### src/rtl/pio_debounce_irq_if.sv
// ---------------------------------------------------------------------------
// pio_debounce_irq_if
// Avalon-MM slave bus bundle for the pio_debounce_irq block.
//   address   : word address (3 bits, eight registers)
//   read      : read strobe
//   write     : write strobe
//   writedata : 32-bit write data
//   readdata  : 32-bit read data, valid the cycle after read
// Modports: master (bridge/CPU side), slave (PIO side).
// ---------------------------------------------------------------------------
interface pio_debounce_irq_if;
   logic [2:0]  address;
   logic        read;
   logic        write;
   logic [31:0] writedata;
   logic [31:0] readdata;

   modport master (output address, output read, output write, output writedata,
                   input readdata);
   modport slave  (input address, input read, input write, input writedata,
                   output readdata);
endinterface

### src/rtl/pio_debounce_irq.sv
// ---------------------------------------------------------------------------
// pio_debounce_irq
// Configurable Avalon-MM PIO: synchronised + debounced inputs with per-bit
// edge capture and a level interrupt, plus an output register with atomic
// set/clear writes.
// Ports:
//   clk_clk        : single clock
//   reset_reset_n  : asynchronous active-low reset
//   bus            : Avalon-MM slave (address/read/write/writedata/readdata)
//   irq            : level interrupt, |(EDGECAP & IRQMASK)
//   in_export      : asynchronous pin inputs
//   out_export     : output register
// Register map: 0 IN, 1 OUT, 2 IRQMASK, 3 EDGECAP (W1C), 4 OUTSET, 5 OUTCLR,
//   6 EDGEPOL, 7 EDGEANY.
// Optional feature macro: PIO_ANYEDGE_EN -- when defined, register 7 (EDGEANY)
//   exists and selects capture of both edges per bit; otherwise address 7
//   reads 0 and ignores writes.
// ---------------------------------------------------------------------------
module pio_debounce_irq #(
   parameter int                   IN_WIDTH        = 10,
   parameter int                   OUT_WIDTH       = 10,
   parameter int                   DEBOUNCE_CYCLES = 50000,
   parameter logic [IN_WIDTH-1:0]  IN_RESET        = '0,
   parameter logic [OUT_WIDTH-1:0] OUT_RESET       = '0
) (
   input  logic                 clk_clk,
   input  logic                 reset_reset_n,
   pio_debounce_irq_if.slave    bus,
   output logic                 irq,
   input  logic [IN_WIDTH-1:0]  in_export,
   output logic [OUT_WIDTH-1:0] out_export
);

   logic [IN_WIDTH-1:0]  sync_meta;
   logic [IN_WIDTH-1:0]  sync;
   logic [IN_WIDTH-1:0]  stable;
   logic [IN_WIDTH-1:0]  stable_prev;
   logic [IN_WIDTH-1:0]  rise;
   logic [IN_WIDTH-1:0]  fall;
   logic [IN_WIDTH-1:0]  edge_hit;
   logic [OUT_WIDTH-1:0] out_reg;
   logic [IN_WIDTH-1:0]  irq_mask;
   logic [IN_WIDTH-1:0]  edge_cap;
   logic [IN_WIDTH-1:0]  edge_pol;
   logic [IN_WIDTH-1:0]  wdata_in;
   logic [OUT_WIDTH-1:0] wdata_out;
   logic [31:0]          rd_mux;
   logic                 unused_wdata;

   assign wdata_in     = bus.writedata[IN_WIDTH-1:0];
   assign wdata_out    = bus.writedata[OUT_WIDTH-1:0];
   assign unused_wdata = ^bus.writedata;

   // Two-flop synchroniser per pin. Reset to IN_RESET so that a board whose
   // idle pin level matches IN_RESET produces no spurious edge after reset.
   always_ff @(posedge clk_clk or negedge reset_reset_n) begin
      if (!reset_reset_n) begin
         sync_meta <= IN_RESET;
         sync      <= IN_RESET;
      end else begin
         sync_meta <= in_export;
         sync      <= sync_meta;
      end
   end

   generate
      if (DEBOUNCE_CYCLES == 0) begin : g_bypass
         // Debounce disabled: the stable value simply follows the synchroniser.
         always_ff @(posedge clk_clk or negedge reset_reset_n) begin
            if (!reset_reset_n) stable <= IN_RESET;
            else                stable <= sync;
         end
      end else begin : g_debounce
         localparam int CNT_W = $clog2(DEBOUNCE_CYCLES + 1);
         localparam logic [CNT_W-1:0] CNT_LAST = CNT_W'(DEBOUNCE_CYCLES - 1);
         logic [CNT_W-1:0] cnt [IN_WIDTH];

         // Per-bit run counter: it counts consecutive cycles in which the
         // synchronised pin disagrees with the accepted value. Any agreement
         // restarts it, so only a run of DEBOUNCE_CYCLES differing samples
         // moves the accepted value.
         always_ff @(posedge clk_clk or negedge reset_reset_n) begin
            if (!reset_reset_n) begin
               stable <= IN_RESET;
               for (int i = 0; i < IN_WIDTH; i++) cnt[i] <= '0;
            end else begin
               for (int i = 0; i < IN_WIDTH; i++) begin
                  if (sync[i] == stable[i]) begin
                     cnt[i] <= '0;
                  end else if (cnt[i] == CNT_LAST) begin
                     stable[i] <= sync[i];
                     cnt[i]    <= '0;
                  end else begin
                     cnt[i] <= cnt[i] + CNT_W'(1);
                  end
               end
            end
         end
      end
   endgenerate

   // Previous accepted value, used to spot transitions of the debounced input.
   always_ff @(posedge clk_clk or negedge reset_reset_n) begin
      if (!reset_reset_n) stable_prev <= IN_RESET;
      else                stable_prev <= stable;
   end

   assign rise = stable & ~stable_prev;
   assign fall = ~stable & stable_prev;

`ifdef PIO_ANYEDGE_EN
   logic [IN_WIDTH-1:0] edge_any;

   // Any-edge bits capture both directions and override the polarity bit.
   assign edge_hit = (edge_any & (rise | fall)) |
                     (~edge_any & ((edge_pol & fall) | (~edge_pol & rise)));

   // EDGEANY control register.
   always_ff @(posedge clk_clk or negedge reset_reset_n) begin
      if (!reset_reset_n)                        edge_any <= '0;
      else if (bus.write && bus.address == 3'd7) edge_any <= wdata_in;
   end
`else
   assign edge_hit = (edge_pol & fall) | (~edge_pol & rise);
`endif

   // Control/status registers. OUT, OUTSET and OUTCLR share one register and
   // are selected by address, so at most one of them acts per cycle. For
   // EDGECAP the new capture is OR-ed in after the W1C so a simultaneous
   // edge is never lost.
   always_ff @(posedge clk_clk or negedge reset_reset_n) begin
      if (!reset_reset_n) begin
         out_reg  <= OUT_RESET;
         irq_mask <= '0;
         edge_cap <= '0;
         edge_pol <= '0;
      end else begin
         if (bus.write) begin
            case (bus.address)
               3'd1:    out_reg  <= wdata_out;
               3'd2:    irq_mask <= wdata_in;
               3'd4:    out_reg  <= out_reg | wdata_out;
               3'd5:    out_reg  <= out_reg & ~wdata_out;
               3'd6:    edge_pol <= wdata_in;
               default: ;
            endcase
         end
         if (bus.write && bus.address == 3'd3) edge_cap <= (edge_cap & ~wdata_in) | edge_hit;
         else                                  edge_cap <= edge_cap | edge_hit;
      end
   end

   // Read multiplexer; registers are zero-extended and holes read as 0.
   always_comb begin
      rd_mux = '0;
      case (bus.address)
         3'd0:    rd_mux = 32'(stable);
         3'd1:    rd_mux = 32'(out_reg);
         3'd2:    rd_mux = 32'(irq_mask);
         3'd3:    rd_mux = 32'(edge_cap);
         3'd6:    rd_mux = 32'(edge_pol);
`ifdef PIO_ANYEDGE_EN
         3'd7:    rd_mux = 32'(edge_any);
`endif
         default: rd_mux = '0;
      endcase
   end

   // Read data register: loaded only on a read strobe, otherwise it holds.
   always_ff @(posedge clk_clk or negedge reset_reset_n) begin
      if (!reset_reset_n) bus.readdata <= '0;
      else if (bus.read)  bus.readdata <= rd_mux;
   end

   assign irq        = |(edge_cap & irq_mask);
   assign out_export = out_reg;

endmodule

### src/flat_wrapper.sv
// flat-port wrapper written by rule: the top's interface ports become plain ports
module pio_debounce_irq_flat 
#(
   parameter int                   IN_WIDTH        = 10,
   parameter int                   OUT_WIDTH       = 10,
   parameter int                   DEBOUNCE_CYCLES = 50000,
   parameter logic [IN_WIDTH-1:0]  IN_RESET        = '0,
   parameter logic [OUT_WIDTH-1:0] OUT_RESET       = '0
)
  (clk_clk, reset_reset_n, irq, in_export, out_export, bus_address, bus_read, bus_write, bus_writedata, bus_readdata);
  pio_debounce_irq_if bus_i ();
  input  logic clk_clk;
  input  logic reset_reset_n;
  output logic irq;
  input  logic [IN_WIDTH-1:0] in_export;
  output logic [OUT_WIDTH-1:0] out_export;
  input wire logic [$bits(bus_i.address)-1:0] bus_address;
  input wire logic [$bits(bus_i.read)-1:0] bus_read;
  input wire logic [$bits(bus_i.write)-1:0] bus_write;
  input wire logic [$bits(bus_i.writedata)-1:0] bus_writedata;
  output wire logic [$bits(bus_i.readdata)-1:0] bus_readdata;
  assign bus_i.address = bus_address;
  assign bus_i.read = bus_read;
  assign bus_i.write = bus_write;
  assign bus_i.writedata = bus_writedata;
  assign bus_readdata = bus_i.readdata;
  pio_debounce_irq #(.IN_WIDTH(IN_WIDTH), .OUT_WIDTH(OUT_WIDTH), .DEBOUNCE_CYCLES(DEBOUNCE_CYCLES), .IN_RESET(IN_RESET), .OUT_RESET(OUT_RESET)) u_core (.clk_clk(clk_clk), .reset_reset_n(reset_reset_n), .bus(bus_i), .irq(irq), .in_export(in_export), .out_export(out_export));
endmodule
### config.mk
export PLATFORM = ihp-sg13g2
export DESIGN_NAME = pio_debounce_irq_flat
export DESIGN_NICKNAME = d
export VERILOG_FILES = /design/src/rtl/pio_debounce_irq_if.sv /design/src/rtl/pio_debounce_irq.sv /design/src/flat_wrapper.sv
export SDC_FILE = /design/constraint.sdc
export NUM_CORES = 1
export LEC_CHECK = 0
export ABC_AREA = 0
export BUFFER_PORTS_ARGS = -buffer_cell sg13g2_buf_2
export CAP_MARGIN = 5
export CORE_AREA = 20 20 224 247
export DETAILED_ROUTE_END_ITERATION = 7
export DIE_AREA = 0 0 244 267
export PLACE_DENSITY = 0.72
export SETUP_SLACK_MARGIN = 0.5
export SYNTH_ARGS = -nofsm -noshare
export SYNTH_HDL_FRONTEND = slang
export SYNTH_SLANG_ARGS = --single-unit
### constraint.sdc
create_clock -name clk_clk -period 1.3 [get_ports clk_clk]
set_clock_uncertainty 0.2 [all_clocks]
set_input_delay 0.26 -clock clk_clk [delete_from_list [all_inputs] [get_ports clk_clk]]
set_output_delay 0.26 -clock clk_clk [all_outputs]
set_load 0.05 [all_outputs]
## Yosys cells after proc, flatten, opt, wreduce, memory -nomap -nowiden

Cells that the tools add are included.
W data, S select, Z words.

| operators by class | value |
|---|---|
| eq/ne operators | 26 |
| mux-type cells | 23 |
| bitwise gates (word level) | 25 |
| reductions and logical operators | 17 |
| add/subtract/negate cells | 10 |

Operators by type and width:

| operator | number |
|---|---|
| $mux W16 | 20 |
| $add A16 B1 Y16 const B | 10 |
| $eq A16 B16 Y1 const B | 10 |
| $and A10 B10 Y10 | 7 |
| $pmux W10 S5 | 1 |
| $not A10 Y10 | 4 |
| $or A10 B10 Y10 | 4 |
| $pmux W10 S3 | 1 |
| $reduce_and A2 Y1 | 13 |
| $eq A1 B1 Y1 | 10 |
| $mux W10 | 1 |
| $not A1 Y1 | 10 |
| $reduce_or A10 Y1 | 1 |
| $eq A3 B3 Y1 const B | 3 |
| $eq A3 B2 Y1 const B | 2 |
| $eq A3 B1 Y1 const B | 1 |
| $logic_not A3 Y1 | 1 |
| $reduce_bool A3 Y1 | 1 |
| $logic_and A1 B1 Y1 | 1 |

| storage, ports and cells | value |
|---|---|
| output and inout bits | 43 |
| register bits | 272 |
| word-level logic and storage cells | 129 |
| input bits | 49 |

## Logic depth before layout (Yosys ltp)

Gate-level depths: netlist of the first run.

| depth | value |
|---|---|
| depth after elaboration | 6 |
| gate-level depth with buffers | 7 |
| depth with buffers taken out | 4 |

## Worst setup path before layout of the first run

OpenSTA, ideal clock, no wires.

| timing path | value |
|---|---|
| path type | register -> output |
| start point | register u_core.irq_mask[5] |
| end point | output irq |
| arrival | 0.811 ns |
| buffers on the path | 0 |
| slack | 0.029 ns |
| data required time | 0.840 ns |
| stages on the path, launching flop included | 4 |
| cell sequence | dfrbpq_1 a22oi_1 and2_1 nand4_1 |

| between the ends | value |
|---|---|
| longest elaborated chain between the ends | 2 |

RTL lines:

| item | line | RTL |
|---|---|---|
| from (decl) | pio_debounce_irq.sv:42 | `logic [IN_WIDTH-1:0] irq_mask;` |
| from (signal assigned) | pio_debounce_irq.sv:141 | `3'd2: irq_mask <= wdata_in;` |
| $and A10 B10 Y10 | pio_debounce_irq.sv:175 | `assign irq = \|(edge_cap & irq_mask);` |
| $reduce_or A10 Y1 | pio_debounce_irq.sv:175 |  |
| to (decl) | flat_wrapper.sv:14 | `output logic irq;` |

Every way passes these cells.

## Worst setup path in the final report of the first run

| timing path | value |
|---|---|
| start point | register u_core.edge_cap[2] |
| end point | output irq |

| between the ends | value |
|---|---|
| longest elaborated chain between the ends | 2 |

RTL lines:

| item | line | RTL |
|---|---|---|
| from (decl) | pio_debounce_irq.sv:43 | `logic [IN_WIDTH-1:0] edge_cap;` |
| from (signal assigned) | pio_debounce_irq.sv:148 | `if (bus.write && bus.address == 3'd3) edge_cap <= (edge_cap & ~wdata_in) \| edge_hit;` |
| from (signal assigned) | pio_debounce_irq.sv:149 | `else edge_cap <= edge_cap \| edge_hit;` |
| $and A10 B10 Y10 | pio_debounce_irq.sv:175 |  |
| $reduce_or A10 Y1 | pio_debounce_irq.sv:175 |  |

Every way passes these cells.

==> results of run 1 <==
-- worst paths after layout --
kind	start	end	slack [ps]	cells past startpoint
worst max-delay path	u_core.edge_cap[2]	irq	-190	4
worst min-delay path	bus_writedata[4]	u_core.out_export[4]	-50	2
worst max register to register	u_core.g_debounce.cnt[3]	u_core.g_debounce.cnt[15]	40	5
worst min register to register	u_core.sync_meta[6]	u_core.sync[6]	-10	0
max in group asynchronous	reset_reset_n	u_core.irq_mask[5]	490	4
min in group asynchronous	reset_reset_n	u_core.bus.readdata[5]	90	2
-- through the flow --
step / power [mW] / setup TNS (ps) / hold WS (ps) / util
after floorplan: 11.8 / 0 / -16.4 / -
after global placement: 12.2 / 0 / -15.8 / 0.529
after detailed placement: 12.2 / 0 / -14.4 / 0.529
after CTS: 19.0 / -249 / -71.5 / 0.639
after global routing: 19.7 / -374 / -70.3 / 0.674
final: 19.2 / -186 / -45.8 / 0.674
-- final cells by class --
type,count,share of cell area
clock buffer,42,0.0559
inverter,63,0.0119
multi-input combinational,815,0.317
sequential,250,0.408
tie,22,0.00522
timing repair buffer,468,0.201
-- repair_timing --
action	in CTS	in global routing
gates cloned	0	0
setup buffers	153	84
pin swaps	186	178
setup endpoints to repair	253	268
gates resized for setup	395	155
hold endpoints to repair	46	37
-- flip-flops by register name, summed over array words and instances, names as in the netlist --
signal	count
u_core.bus.readdata	10
u_core.edge_cap	10
u_core.sync	10
u_core.irq_mask	10
u_core.g_debounce.cnt	160
u_core.stable_prev	10
u_core.sync_meta	10
u_core.stable	10
u_core.out_export	10
u_core.edge_pol	10
-- worst max-delay path, stage by stage, from the launching register on --
cell	delay, ps
dfrbpq_2	180
a22oi_1	90
and2_1	130
nand4_1	160
buf_4	160
-- layer usage --
metal | GRT usage | vias to the layer above | share of wire
Metal1 | - | 5176 | -
Metal5 | 0 | - | 0.00076
Metal3 | 0.115 | 301 | 0.38
Metal4 | 0.000985 | 4 | 0.040
Metal2 | 0.227 | 4635 | 0.58
-- layout by cell type (no fill, tap or decap), types with 12 or more instances in the layout --
cell type and n:
a21oi_2 20, a221oi_1 16, a22oi_1 25, and2_1 12, buf_1 187, buf_16 44, buf_2 119, buf_4 29
buf_8 121, dfrbpq_1 119, dfrbpq_2 131, inv_1 56, mux2_1 45, nand2_1 42, nand2_2 23, nand3_1 37
nand4_1 50, nor2_1 115, nor2_2 79, nor2b_1 13, nor3_2 22, nor4_2 38, o21ai_1 34, or2_1 23
tielo 22, xnor2_1 100, xor2_1 47
-- cell families (layout without fill, tap and decap cells) --
family                    after synthesis  count (layout)  share of synthesized area
and+or+nand+nor                       514             514                      0.206
DFF                                   250             250                      0.545
buffers and inverters                 173             573                     0.0660
xor gates and xnor gates              147             147                     0.0950
AOI/OAI and AO/OA                     109             109                     0.0509
muxes                                  45              45                     0.0364
other                                   1              22                   0.000323
-- power by group through the flow --
| stage | logic [mW] | clock network (mW) | registers [mW] |
|---|---|---|---|
| after global placement | 1.07 | 0 | 11.1 |
| final | 1.72 | 6.43 | 11.1 |
| after global routing | 1.83 | 6.74 | 11.1 |
| after floorplan | 0.631 | 0 | 11.2 |
| after detailed placement | 1.10 | 0 | 11.1 |
| after CTS | 1.52 | 6.44 | 11.1 |
==> metrics.txt, run 1 <==
root buffer cell buf_8; Clock power frac 0.334; highest clock rate 673 MHz; die span in y approximately 270 µm; Core Region 45400 µm²; Post-Syn Instances about 1200; RSZ-0062 raised after global routing yes; final wirelength 43700 µm; Max FO, Critical Path 3; Die Wd 244 µm; outcome complete, but fails checks; Synth top cells by count dfrbpq_1, nor2_1, xnor2_1; drt first pass iters 4; failing checks hold timing, setup timing; leakage power 1220 nW; max-fanout violation count 0; worst skew pair latency 300 ps; CTS max path bufs 3; Avg Cell Area, Syn 18.1 µm²; Placed Area approximately 24000 µm²; Total GRT Usage 0.0832; initial DRC count 637; htree depth 3; synth top area cells dfrbpq_1, xnor2_1, nor2_1, mux2_1, xor2_1; vias a little over 10000; critical path type flop to output port; Power Density roughly 630 nW/µm²; Setup Viol. Count Final 1; Worst Tran Pin Value 238 ps; via/cell ratio 6.09; WL Metal4 1760 µm; #FFs+latches synth 250; io pins 92; Avg WL per Cell 26.3 µm; CTS Hold Bufs 10; detailed-route DRC error count 0; CP Data Arrival Time 1030 ps; Sw Share 0.169; CTS Sinks 250; Antenna Cells 0; Final ANT Viol Nets 0; vias in the first global route 9948; largest net degree at the start of global routing 9; finished layout cell area 30600 µm²; CP endpoint kind output port; P&R area growth vs syn 36.2%; Top FF cell, synth dfrbpq_1; register area 12500 µm²; Total Die Area 65100 µm²; max-cap viol count 0; final hold vios 20; IO buf count 47; cell with the most instances after synthesis dfrbpq_1; share of the synthesized area in the top cell type 0.545; initial antenna violation count 0; Rel. slew slack 0.905; VDD IR max 11900 µV; share of cells above drive strength 1 0.389; share of power burned in combinational logic 0.089; FP Rows just under 60; Yosys top cell by area dfrbpq_1; Netlist Area Pre-Place 22500 µm²; Non-Filler Instances 1660; crit path launch type flop; Slew Viols, Final 0; sequential share of power 0.577; gr ovfl total 0; NumNets Final 1710; Synth Warn # 1; clock transition at the registers of the reported paths roughly 20 ps; Hold Path Class primary input to flop; Metal2 WL between 20000 and 30000 µm; Starting Density 0.495; Detail Placement HPWL approximately 27000 µm; min cycle time layout between 1000 and 1500 ps; CTS buffer count 41; dpl cells 1371; Place WS 0.454 ps; Multi-input gate area 9710 µm²; Fillers 1888; first-pass GRT wire length 65600 µm; final worst setup slack -186 ps; Int Pwr 16.0 mW; sw power 3.26 mW; data required time of the worst path 840 ps; Worst Hold Slack -45.8 ps; CTS tree done; Tapcells 0; Final Cycle Share 1.14; RePlAce Congestion 0.479; sequential area share after synthesis 0.545; Distinct cells, synth 36; Metal3 wire len 16500 µm
No activity file was read; power rests on OpenSTA's default activity.
==> run 2, diff against run 1 <==
--- a/config.mk
+++ b/config.mk
@@ -11,7 +11,7 @@
 export CORE_AREA = 20 20 224 247
 export DETAILED_ROUTE_END_ITERATION = 7
 export DIE_AREA = 0 0 244 267
-export PLACE_DENSITY = 0.72
+export PLACE_DENSITY = 0.69
 export SETUP_SLACK_MARGIN = 0.5
 export SYNTH_ARGS = -nofsm -noshare
 export SYNTH_HDL_FRONTEND = slang
==> constraint.sdc (replaced) <==
create_clock -name clk_clk -period 1.8 [get_ports clk_clk]
set_clock_uncertainty 0.2 [all_clocks]
set_input_delay 0.36 -clock clk_clk [delete_from_list [all_inputs] [get_ports clk_clk]]
set_output_delay 0.36 -clock clk_clk [all_outputs]
set_load 0.05 [all_outputs]
==> run 2 against run 1 <==
The flow now finishes without violations. Sequential power fell by 28%. Total power fell by 31%. Cell count fell by 16%. Clock-buffer cell count did not move. Critical path type unchanged. Largest cell class unchanged.
==> metrics.txt, run 2 (synthesis results as in run 1) <==
highest-count cells in the layout ignoring fill and taps dfrbpq_1, nor2_1, xnor2_1, buf_1, buf_2; first-pass GRT wire length 55400 µm (-16%); Core Region 45400 µm² (unchanged); CTS tree done; clock transition at the registers of the reported paths 30 ps (about the same); vias 8650 (-14%); RSZ-0062 raised after global routing yes; Setup TNS 0 ps (+186 ps); IO buf count 47 (unchanged); max-fanout violation count 0 (unchanged); utilization after layout 0.561 (-0.113); CTS max path bufs 3 (unchanged); highest clock rate 665 MHz; Total Die Area 65100 µm² (unchanged); CP endpoint kind output port; most common cell after layout, fill and taps aside dfrbpq_1; data required time of the worst path 1240 ps (+400 ps); Hold Path Class flop to flop; final wirelength 35100 µm (-20%); die span in y 267 µm (unchanged); drt first pass iters 5 (+1); CP Data Arrival Time 940 ps (-90 ps); io pins 92 (unchanged); initial DRC count 414 (-35%); Final Cycle Share 0.835; Final ANT Viol Nets 0 (unchanged); CTS Sinks 250 (unchanged); finished layout cell area 25400 µm² (-17%); vias in the first global route 8693 (-13%); NumNets Final 1450 (-15%); register with the most flip-flops u_core.g_debounce.cnt; critical path type flop to output port; Placed Area 22600 µm² (-5.8%); top layer in use Metal4; worst skew pair latency 290 ps (about the same); VDD IR max 7230 µV (-39%); Rel. slew slack 0.878 (-0.0271); Die Wd 244 µm (unchanged); final hold vios 0 (-100%); Metal2 WL 19700 µm (-23%); Setup Viol. Count Final 0 (-1); Slew Viols, Final 0 (unchanged); Worst Tran Pin Value 306 ps (+67.9 ps); RePlAce Congestion 0.481 (+0.42%); FP Rows 59 (unchanged); htree depth 3 (unchanged); Power Density 526 nW/µm² (-16%); P&R area growth vs syn 13.3%; total chip power 13.4 mW (-31%); min cycle time layout 1500 ps; Metal3 wire len 14500 µm (-12%); largest net degree at the start of global routing 9 (unchanged); Total GRT Usage 0.0697 (-0.0135); Fillers 2339 (+24%); Detail Placement HPWL 25100 µm (-7.3%); Avg WL per Cell 25.0 µm (-4.9%); Antenna Cells 0 (unchanged); Tapcells 0 (unchanged); share of cells above drive strength 1 0.147 (-0.242); Largest register FFs 160 (unchanged); gr ovfl total 0 (unchanged); outcome finished clean; WL Metal4 838 µm (-52%); Max FO, Critical Path 3 (unchanged); Starting Density 0.495 (unchanged); register area 12300 µm² (-1.5%); via/cell ratio 6.18 (+1.4%); detailed-route DRC error count 0 (unchanged); Multi-input gate area 8940 µm² (-8.0%); CTS buffer count 41 (unchanged); max-cap viol count 0 (unchanged); root buffer cell buf_8; leakage power 1410 nW (+15%); initial antenna violation count 0 (unchanged); crit path launch type flop
-- run 2: changes by cell type in the layout (fill, tap and decap cells not counted), moves of 18 or more --
cell      delta
nor2_1      +75
buf_8      -104
nand2_1     +21
nor3_1      +19
buf_1       -87
dfrbpq_2   -104
dfrbpq_1   +104
nor2_2      -75
a21oi_1     +18
buf_2       -47
nand2_2     -21
nor3_2      -19
a21oi_2     -18
-- run 2: timing repair --
item / CTS / global route
endpoints found under the hold margin: 13 / 0
pin swaps: 19 / 25
resized for setup: 24 / 57
setup endpoints to repair: 80 / 105
setup buffers: 30 / 24
hold buffers: 13 / 0
-- run 2: area by class of cell --
cell class,count,share of cell area
Clock buffer,42,0.0672
Inverter,63,0.0135
Multi-Input combinational cell,815,0.351
Sequential cell,250,0.483
Tie cell,22,0.00628
Timing Repair Buffer,208,0.0785
-- run 2: through the flow --
step / hold slack (ps) / std cells / setup WS [ps]
floorplan: -16.4 / 1260 / 455
global placement: -15.9 / 1291 / 239
detailed placement: -15.8 / 1291 / 230
CTS: 5.40 / 1376 / 272
global route: 8.48 / 1400 / 228
finish: 0.00686 / 1400 / 296
-- run 2: final timing paths --
| path | startpoint | end | slack [ps] | cells after the start |
|---|---|---|---|---|
| max | u_core.edge_cap[2] | irq | 300 | 4 |
| min | u_core.sync_meta[8] | u_core.sync[8] | 0.007 | 0 |
| min reg2reg | u_core.sync_meta[8] | u_core.sync[8] | 0.007 | 0 |
| max in group asynchronous | reset_reset_n | u_core.g_debounce.cnt[8] | 730 | 3 |
| min in group asynchronous | reset_reset_n | u_core.g_debounce.cnt[86] | 260 | 2 |
| max reg2reg | u_core.g_debounce.cnt[113] | u_core.g_debounce.cnt[127] | 520 | 5 |
-- run 2: per-layer routing --
layer,vias to the layer above,GRT usage
Metal1,4656,-
Metal2,3843,0.180
Metal3,151,0.105
Metal4,0,0.000722
Metal5,-,0
-- run 2: report_power, final --
group | total, mW | internal [mW] | switching (mW)
sequential | 8.01 | 7.84 | 0.161
clock | 4.59 | 3.02 | 1.57
combinational | 0.777 | 0.324 | 0.453
total | 13.4 | 11.2 | 2.18
-- run 2: worst max-delay path: stages, from the launching register on --
cell and delay [ps]:
dfrbpq_2 190, a22oi_1 110, and2_1 110, nand4_1 90, buf_4 140
==> run 3, diff against run 2 <==
--- a/config.mk
+++ b/config.mk
@@ -11,7 +11,7 @@
 export CORE_AREA = 20 20 224 247
 export DETAILED_ROUTE_END_ITERATION = 7
 export DIE_AREA = 0 0 244 267
-export PLACE_DENSITY = 0.69
+export PLACE_DENSITY = 0.72
 export SETUP_SLACK_MARGIN = 0.5
 export SYNTH_ARGS = -nofsm -noshare
 export SYNTH_HDL_FRONTEND = slang
==> constraint.sdc (replaced) <==
create_clock -name clk_clk -period 1.21 [get_ports clk_clk]
set_clock_uncertainty 0.2 [all_clocks]
set_input_delay 0.242 -clock clk_clk [delete_from_list [all_inputs] [get_ports clk_clk]]
set_output_delay 0.242 -clock clk_clk [all_outputs]
set_load 0.05 [all_outputs]
==> run 3 against run 2 <==
Sequential power up 49%. Total power increased by 55%. Register-to-register slack got worse by 600 ps. Combinational power rose by 140%. The flow now finishes with violations (hold timing, setup timing). Flip-flop and latch count unchanged. First-iteration DRC count increased by 32%. Final area up 20%. Clock-buffer cell count unchanged. Clock power up 50%. Cell count rose by 20%. Global-route usage grew 1.1 points. Die area did not move.
==> metrics.txt, run 3 (synthesis results as in run 1) <==
max-fanout violation count 0 (unchanged); final worst setup slack -313 ps (-609 ps); RR Endpoint u_core.stable[0]; CP Data Arrival Time 1080 ps (+140 ps); Metal3 wire len 16000 µm (+9.8%); RePlAce Congestion 0.470 (-2.1%); IO buf count 47 (unchanged); outcome complete, but fails checks; WL Metal4 1420 µm (+69%); worst skew pair latency 300 ps (about the same); Hold Crit Start bus_read; Worst Tran Pin Value 232 ps (-74.5 ps); via/cell ratio 5.98 (-3.2%); Largest register FFs 160 (unchanged); NumNets Final 1734 (+20%); initial DRC count 545 (+32%); Detail Placement HPWL 26900 µm (+7.3%); Final Cycle Share 1.26; CTS tree done; Hold Path Class primary input to flop; clock transition at the registers of the reported paths 20 ps (about the same); CP Launch Point u_core.irq_mask[9]; Worst Hold Slack -63.9 ps (-63.9 ps); P&R area growth vs syn 36.3%; detailed-route DRC error count 0 (unchanged); worst hold endpoint u_core.bus.readdata[0]; Power Density 676 nW/µm² (+29%); Placed Area 24500 µm² (+8.3%); critical path's largest stage delay 190 ps (about the same); CTS max path bufs 3 (unchanged); highest clock rate 657 MHz; CP Buf/Inv Count 2 (+1); final wirelength 42300 µm (+21%); Max FO, Critical Path 2 (-1); FP Rows 59 (unchanged); Core Region 45400 µm² (unchanged); largest net degree at the start of global routing 9 (unchanged); htree depth 3 (unchanged); CTS Hold Bufs 10 (-3); worst reg-to-reg path cell count 6 (+1); Total Die Area 65100 µm² (unchanged); RSZ-0062 raised after global routing yes; Starting Density 0.495 (unchanged); Die Wd 244 µm (unchanged); Reg-to-Reg Start u_core.g_debounce.cnt[144]; first-pass GRT wire length 64000 µm (+16%); Setup Viol. Count Final 19 (+19); gr ovfl total 0 (unchanged); register with the most flip-flops u_core.g_debounce.cnt; highest-count cells in the layout ignoring fill and taps buf_1, dfrbpq_1, buf_2, buf_8, nor2_1; Setup TNS -1150 ps (-1150 ps); data required time of the worst path 770 ps (-470 ps); most common cell after layout, fill and taps aside buf_1; die span in y 267 µm (unchanged); leakage power 1210 nW (-14%); failing checks hold timing, setup timing; share of cells above drive strength 1 0.369 (+0.222); min cycle time layout between 1500 and 2000 ps; CP endpoint kind output port; top layer in use Metal4; Avg WL per Cell 25.1 µm (+0.22%); final hold vios 38 (+38); vias 10069 (+16%); Tapcells 0 (unchanged); io pins 92 (unchanged); Place WS -63.9 ps (-294 ps); Total GRT Usage 0.0806 (+0.0109); Fillers 1928 (-18%); Final ANT Viol Nets 0 (unchanged); critical path type flop to output port; Metal2 WL 24900 µm (+26%); hold depth 2 (+2); max-cap viol count 0 (unchanged); Slew Viols, Final 0 (unchanged); setup slack of the most critical reg-to-reg path -80 ps (-600 ps); initial antenna violation count 0 (unchanged); Antenna Cells 0 (unchanged); crit path launch type flop; CP delay by family, top simple AND/OR/NAND/NOR gates; Rel. slew slack 0.908 (+0.0297); CTS Sinks 250 (unchanged); drt first pass iters 5 (unchanged); vias in the first global route 9992 (+15%); finished layout cell area 30600 µm² (+20%); root buffer cell buf_8; CP Cell Sequence a22oi_1 > and2_1 > nand4_1 > buf_2 > buf_8; VDD IR max 12000 µV (+67%); CP max stage cell dfrbpq_2; CTS buffer count 41 (unchanged)
==> run 3: worst max-delay path by stage <==
stage	end	slack (ps)	cells past startpoint
after floorplan	irq	-20	3
after global placement	u_core.bus.readdata[6]	-40	5
after detailed placement	u_core.bus.readdata[6]	-60	5
after CTS	irq	-270	5
after global routing	irq	-350	5
final	irq	-310	5
==> run 3: what timing repair did <==
| action | CTS | global route |
|---|---|---|
| gates resized for setup | 356 | 140 |
| setup endpoints to repair | 449 | 330 |
| setup buffers | 153 | 62 |
| endpoints found under the hold margin | 51 | 37 |
| pin swaps | 187 | 176 |
==> run 3: where the power goes <==
part	switching, mW	internal, mW	total (mW)
clock network	2.37	4.50	6.87
logic	0.891	1.00	1.90
registers	0.207	11.7	11.9
total	3.47	17.2	20.7
==> run 3: layout make-up <==
type / instances / area (µm²) / share of cell area
flip-flops and latches: 250 / 12400 / 0.406
multi-input cells: 815 / 9660 / 0.316
repair buffers: 492 / 6250 / 0.204
clock buffers: 42 / 1710 / 0.0559
inverters: 63 / 374 / 0.0122
tie cells: 22 / 160 / 0.00522
==> run 3: through the flow <==
stage | power, mW | util | cells
after floorplan | 12.7 | - | 1260
after global placement | 13.1 | 0.540 | 1417
after global routing | 21.2 | 0.674 | 1684
after detailed placement | 13.2 | 0.540 | 1417
final | 20.7 | 0.674 | 1684
after CTS | 20.5 | 0.645 | 1622
==> run 3: per-layer routing <==
metal,track usage,vias up
Metal5,0,-
Metal4,0,0
Metal3,0.113,259
Metal2,0.220,4584
Metal1,-,5226
